===== src/rtl/x25519_mult_squeeze_pkg.sv =====
// Shared types and constants for the X25519 multiply-pass squeeze stage.
package x25519_mult_squeeze_pkg;

  localparam int         X25519_LIMBS    = 32;
  localparam logic [6:0] X25519_TOP_MASK = 7'h7f;
  localparam int         X25519_FOLD     = 19;

  // Canonical field element: 32 limbs of 8 bits, limb 0 in the low byte.
  typedef logic [X25519_LIMBS-1:0][7:0]  bignum_t;
  // Unreduced column sums / holding register: 32 limbs of 32 bits.
  typedef logic [X25519_LIMBS-1:0][31:0] bignum32_t;

  // Keep the low byte of every wide limb.
  function automatic bignum_t narrow_limbs(input bignum32_t wide);
    bignum_t res;
    for (int i = 0; i < X25519_LIMBS; i++) begin
      res[i] = wide[i][7:0];
    end
    return res;
  endfunction

endpackage


===== src/rtl/x25519_mult_squeeze.sv =====
// Collects 32 column sums from the multiply pass and squeezes them into
// 8-bit limbs with two carry passes (partial reduction mod 2^255-19).
module x25519_mult_squeeze
  import x25519_mult_squeeze_pkg::*;
#(
  parameter int ACC_WIDTH = 34
) (
  input  logic         clk,
  input  logic         rst,
  input  logic         in_valid,
  input  logic [31:0]  in_data,
  output logic         busy,
  output logic         out_valid,
  output logic [255:0] out,
  output logic         err
);

  localparam logic [1:0] ST_COLLECT = 2'd0;
  localparam logic [1:0] ST_PASS1   = 2'd1;
  localparam logic [1:0] ST_PASS2   = 2'd2;

  logic [1:0]           state;
  logic [4:0]           count;
  logic [4:0]           j;
  logic                 flush;      // PASS2 finished; next cycle publishes the result
  logic [ACC_WIDTH-1:0] u;
  bignum32_t            tmp;

  logic [ACC_WIDTH-1:0] sum;
  logic [ACC_WIDTH-1:0] u_next;
  logic                 wr_en;
  logic [4:0]           wr_idx;
  logic [31:0]          wr_data;

  // Multiply by 19 with shifts and adds: 16x + 2x + x.
  function automatic logic [ACC_WIDTH-1:0] times_fold(input logic [ACC_WIDTH-1:0] x);
    return (x << 4) + (x << 1) + x;
  endfunction

  // One carry step on limb j plus the single write port of the holding register.
  always_comb begin
    // NOTE: every output of this block gets a default first, so no path leaves a latch.
    sum     = u + ACC_WIDTH'(tmp[j]);
    u_next  = sum >> 8;
    wr_en   = 1'b0;
    wr_idx  = j;
    wr_data = {24'd0, sum[7:0]};
    case (state)
      ST_COLLECT: begin
        wr_en   = in_valid;
        wr_idx  = count;
        wr_data = in_data;
      end
      ST_PASS1: begin
        wr_en = 1'b1;
        if (j == 5'd31) begin
          wr_data = {25'd0, sum[6:0] & X25519_TOP_MASK};
          u_next  = times_fold(sum >> 7);
        end
      end
      ST_PASS2: begin
        wr_en = !flush;
        if (j == 5'd31) begin
          wr_data = sum[31:0];
        end
      end
      default: ;
    endcase
  end

  // Sequencer, accumulator, holding register and output registers.
  always_ff @(posedge clk or posedge rst) begin
    if (rst) begin
      state     <= ST_COLLECT;
      count     <= '0;
      j         <= '0;
      flush     <= 1'b0;
      u         <= '0;
      // NOTE: the holding register is cleared too, so an aborted operation leaves no stale limbs behind.
      tmp       <= '0;
      busy      <= 1'b0;
      out_valid <= 1'b0;
      out       <= '0;
      err       <= 1'b0;
    end else begin
      // NOTE: non-blocking assignments throughout, so every read above sees the pre-edge values.
      out_valid <= 1'b0;
      err       <= 1'b0;
      if (wr_en) begin
        tmp[wr_idx] <= wr_data;
      end
      case (state)
        ST_COLLECT: begin
          if (in_valid) begin
            count <= count + 5'd1;
            busy  <= 1'b1;
            if (count == 5'd31) begin
              state <= ST_PASS1;
              j     <= '0;
              u     <= '0;
            end
          end else begin
            busy <= (count != 5'd0);
          end
        end
        ST_PASS1: begin
          err <= in_valid;
          u   <= u_next;
          j   <= j + 5'd1;
          if (j == 5'd31) begin
            state <= ST_PASS2;
          end
        end
        ST_PASS2: begin
          err <= in_valid;
          if (flush) begin
            out       <= narrow_limbs(tmp);
            out_valid <= 1'b1;
            flush     <= 1'b0;
            state     <= ST_COLLECT;
          end else begin
            u <= u_next;
            j <= j + 5'd1;
            if (j == 5'd31) begin
              flush <= 1'b1;
            end
          end
        end
        default: state <= ST_COLLECT;
      endcase
    end
  end

endmodule

===== config.mk =====
export PLATFORM = ihp-sg13g2
export DESIGN_NAME = x25519_mult_squeeze
export DESIGN_NICKNAME = d
export VERILOG_FILES = /design/src/rtl/x25519_mult_squeeze_pkg.sv /design/src/rtl/x25519_mult_squeeze.sv
export SDC_FILE = /design/constraint.sdc
export NUM_CORES = 2
export LEC_CHECK = 0
export BUFFER_PORTS_ARGS = -buffer_cell sg13g2_buf_2
export CAP_MARGIN = 20
export CORE_ASPECT_RATIO = 0.5
export CORE_MARGIN = 24
export CORE_UTILIZATION = 55
export CTS_BUF_LIST = sg13g2_buf_4 sg13g2_buf_8
export DETAILED_ROUTE_END_ITERATION = 10
export PLACE_DENSITY = 0.86
export SYNTH_ARGS = -nofsm -noshare
export SYNTH_HDL_FRONTEND = slang
export SYNTH_SLANG_ARGS = --single-unit

===== constraint.sdc =====
create_clock -name clk -period 22.4 [get_ports clk]
set_input_delay 2.24 -clock clk [delete_from_list [all_inputs] [get_ports clk]]
set_output_delay 2.24 -clock clk [all_outputs]
set_load 0.05 [all_outputs]

==> metrics.txt <==
Core ar. 215000 um2; RSZ-0062 raised after global routing false; Clock Tree Buf Depth 4; clk_skew between 0.02 and 0.03 ns; wl on Metal2 ~130000 um; final setup vio count 0; GRT Total Usage 0.128; pwr/cell area 35.9 nW/um2; Top FF cell, synth dfrbpq_1; placed cell count approximately 6800; largest net degree at the start of global routing 17; number of fillers in the final layout slightly above 10000; sequential share of the synthesized area 0.541; antenna violations before repair 0; Tap Count 0; FF+latch count, synth roughly 1300; Post-Syn Area per Cell 18.9 um2; area of the multi-input gates between 40000 and 50000 um2; area of the die approximately 270000 um2; worst-path fanout max 8; Worst R2R Setup Slack between 10 and 15 ns; Worst-Skew Late Latency around 0.49 ns; Setup TNS 0 ns; Critical Path End u[28]; Iteration-0 DRC Markers around 4500; max capacitance violation total 0; max-slew violations 0; num rows 86; die width between 700 and 800 um; Metal4 wire length about 21000 um; final hold viol count 0; main area contributors after synthesis dfrbpq_1 (54%), o21ai_1 (9.1%), nand2_1 (7.5%); Die Y between 300 and 400 um; Seq pwr share 0.697; synthesized area roughly 120000 um2; crit path from j[1]; worst min path class flip-flop to flip-flop; fin crit share 0.331; Worst path most repeated cell buf_1; commonest non-fill, non-tap cell in the layout dfrbpq_1; Gate Count Post-Synth 6351; number of global-route vias before repair between 50000 and 60000; Post-Route WL 277000 um; top-area cell type share of the netlist area 0.541; Clk pwr share 0.294; post-synth net total about 6400; power share of the combinational group 0.009; CP startpoint kind flip-flop; # H-tree levels 5; Internal just under 4 mW; worst reg2reg startpoint j[1]; Sink Count around 1300; Avg Vias per Cell ~7.6; drt drc 0; vias after detailed routing about 54000; Worst VDD drop 662 uV; largest area contributor in the netlist dfrbpq_1; CP endpoint kind flip-flop; I/O Pins 294; commonest non-fill, non-tap cells in the layout dfrbpq_1 (1326), nand2_1 (1236), o21ai_1 (1203), buf_1 (938), mux2_1 (426); post-cts gate resize count 0; Max Clk Rate around 0.14 GHz; max-fanout violation count 1; area grow syn2layout 6.56%; net switching power between 0.6 and 0.7 mW; Pre-antenna DRT Iters 5; total grt overflow 0; wire length per cell a little under 40 um; cts hold-fix bufs 0; critical path class flip-flop to flip-flop; switch share 0.140; Slowest-stage cell, CP a221oi_1; WP data arrival just under 8 ns; Worst Reg-to-Reg Cells 31; Port Buffer Count 293; Metal3 wire length 124000 um; post-CTS setup buffer count 0; Detail Route Antenna Nets 0; synth unique cells 40; Starting Density 0.559; TritonCTS Buffers 216; measured slew at the worst slew-check pin just under 0.8 ns; clock root buffer master buf_8; Ys Warns 1; share of cells above drive strength 1 0.0783; placer's final routability congestion estimate roughly 0.54; storage element area roughly 65000 um2; Tmin final ~7.4 ns; ant diodes 0; Leakage 6300 nW; first-pass GRT wire length approximately 410000 um; Post-DP HPWL roughly 210000 um; Slew HR 0.684; CTS clk-pin slew, worst paths around 0.03 ns; R2R Path End u[28]; status finished with violations; Worst EP required ~23 ns; CTS tree built; failing checks max-fanout violations; NumNets Final between 7000 and 8000; Critical Path Max Stage Delay about 0.57 ns; final std cells w/o fill between 7000 and 8000
-- layout make-up --
type,instances,share of cell area
clock inverters,4,0.000284
clock buffers,223,0.0411
flip-flops and latches,1326,0.508
repair buffers,1231,0.0740
multi-input cells,4201,0.373
inverters,81,0.00350
-- through the flow --
step           setup slack (ns)  cell area (um2)  hold WS [ns]  power, mW  utilization
3_3_place_gp              15.43           123000         0.270       3.27        0.571
3_5_place_dp              15.27           123000         0.275       3.27        0.571
4_1_cts                   15.26           128000         0.284       4.56        0.596
6_report                  14.99           128000         0.282       4.59        0.596
2_1_floorplan              8.84           120000         0.261       3.36            -
5_1_grt                   14.71           128000         0.291       4.65        0.596
-- cells by family after synthesis --
logic type / share of synthesized area
mux: 0.133
buf+inv: 0.0611
flops: 0.541
simple gates: 0.129
compound gates: 0.122
xor+xnor: 0.0132
-- power by group through the flow --
stage               Sequential [mW]  Combinational, mW  Clock, mW
floorplan                      3.34             0.0226          0
global placement               3.23             0.0416          0
detailed placement             3.23             0.0424          0
CTS                            3.20             0.0427       1.32
global route                   3.19             0.0465       1.41
finish                         3.20             0.0434       1.35
-- cells in the mapped netlist (40+ instances only) --
cell type,n
o21ai_1,1203
buf_8,40
and2_1,55
buf_1,560
a221oi_1,68
xnor2_1,103
nor2_1,155
a21oi_1,126
nor3_1,70
buf_4,47
mux4_1,217
mux2_1,426
inv_1,78
nand2_1,1236
a22oi_1,91
buf_2,87
nand2b_1,77
nand3_1,91
dfrbpq_1,1326
-- per-layer routing --
layer | global-route usage | share of wire
Metal5 | 0.000361 | 0.0039
Metal4 | 0.00813 | 0.077
Metal3 | 0.208 | 0.45
Metal2 | 0.306 | 0.47
-- worst min path at each step --
stage / start / to / slack (ns) / depth (start not counted)
3_3_place_gp: tmp[172] / tmp[172] / 0.27 / 2
6_report: tmp[594] / tmp[594] / 0.28 / 2
3_5_place_dp: tmp[123] / tmp[123] / 0.28 / 2
2_1_floorplan: tmp[1016] / tmp[1016] / 0.26 / 2
4_1_cts: tmp[123] / tmp[123] / 0.28 / 2
5_1_grt: tmp[218] / tmp[218] / 0.29 / 2
-- flip-flops by register name, indices dropped and copies added, names as in the netlist --
name and cells:
busy 1, count 5, err 1, flush 1
j 5, out 256, out_valid 1, state 2
tmp 1024, u 30
-- worst max-delay path: cells and delay by family, from the launching register on --
family	cells	cell delay (ns)
buf+inv	6	1.61
flops	1	0.28
compound gates	10	2.20
xor+xnor	1	0.29
simple gates	12	2.55
mux	2	0.36
(Power assumes the default switching activity.)
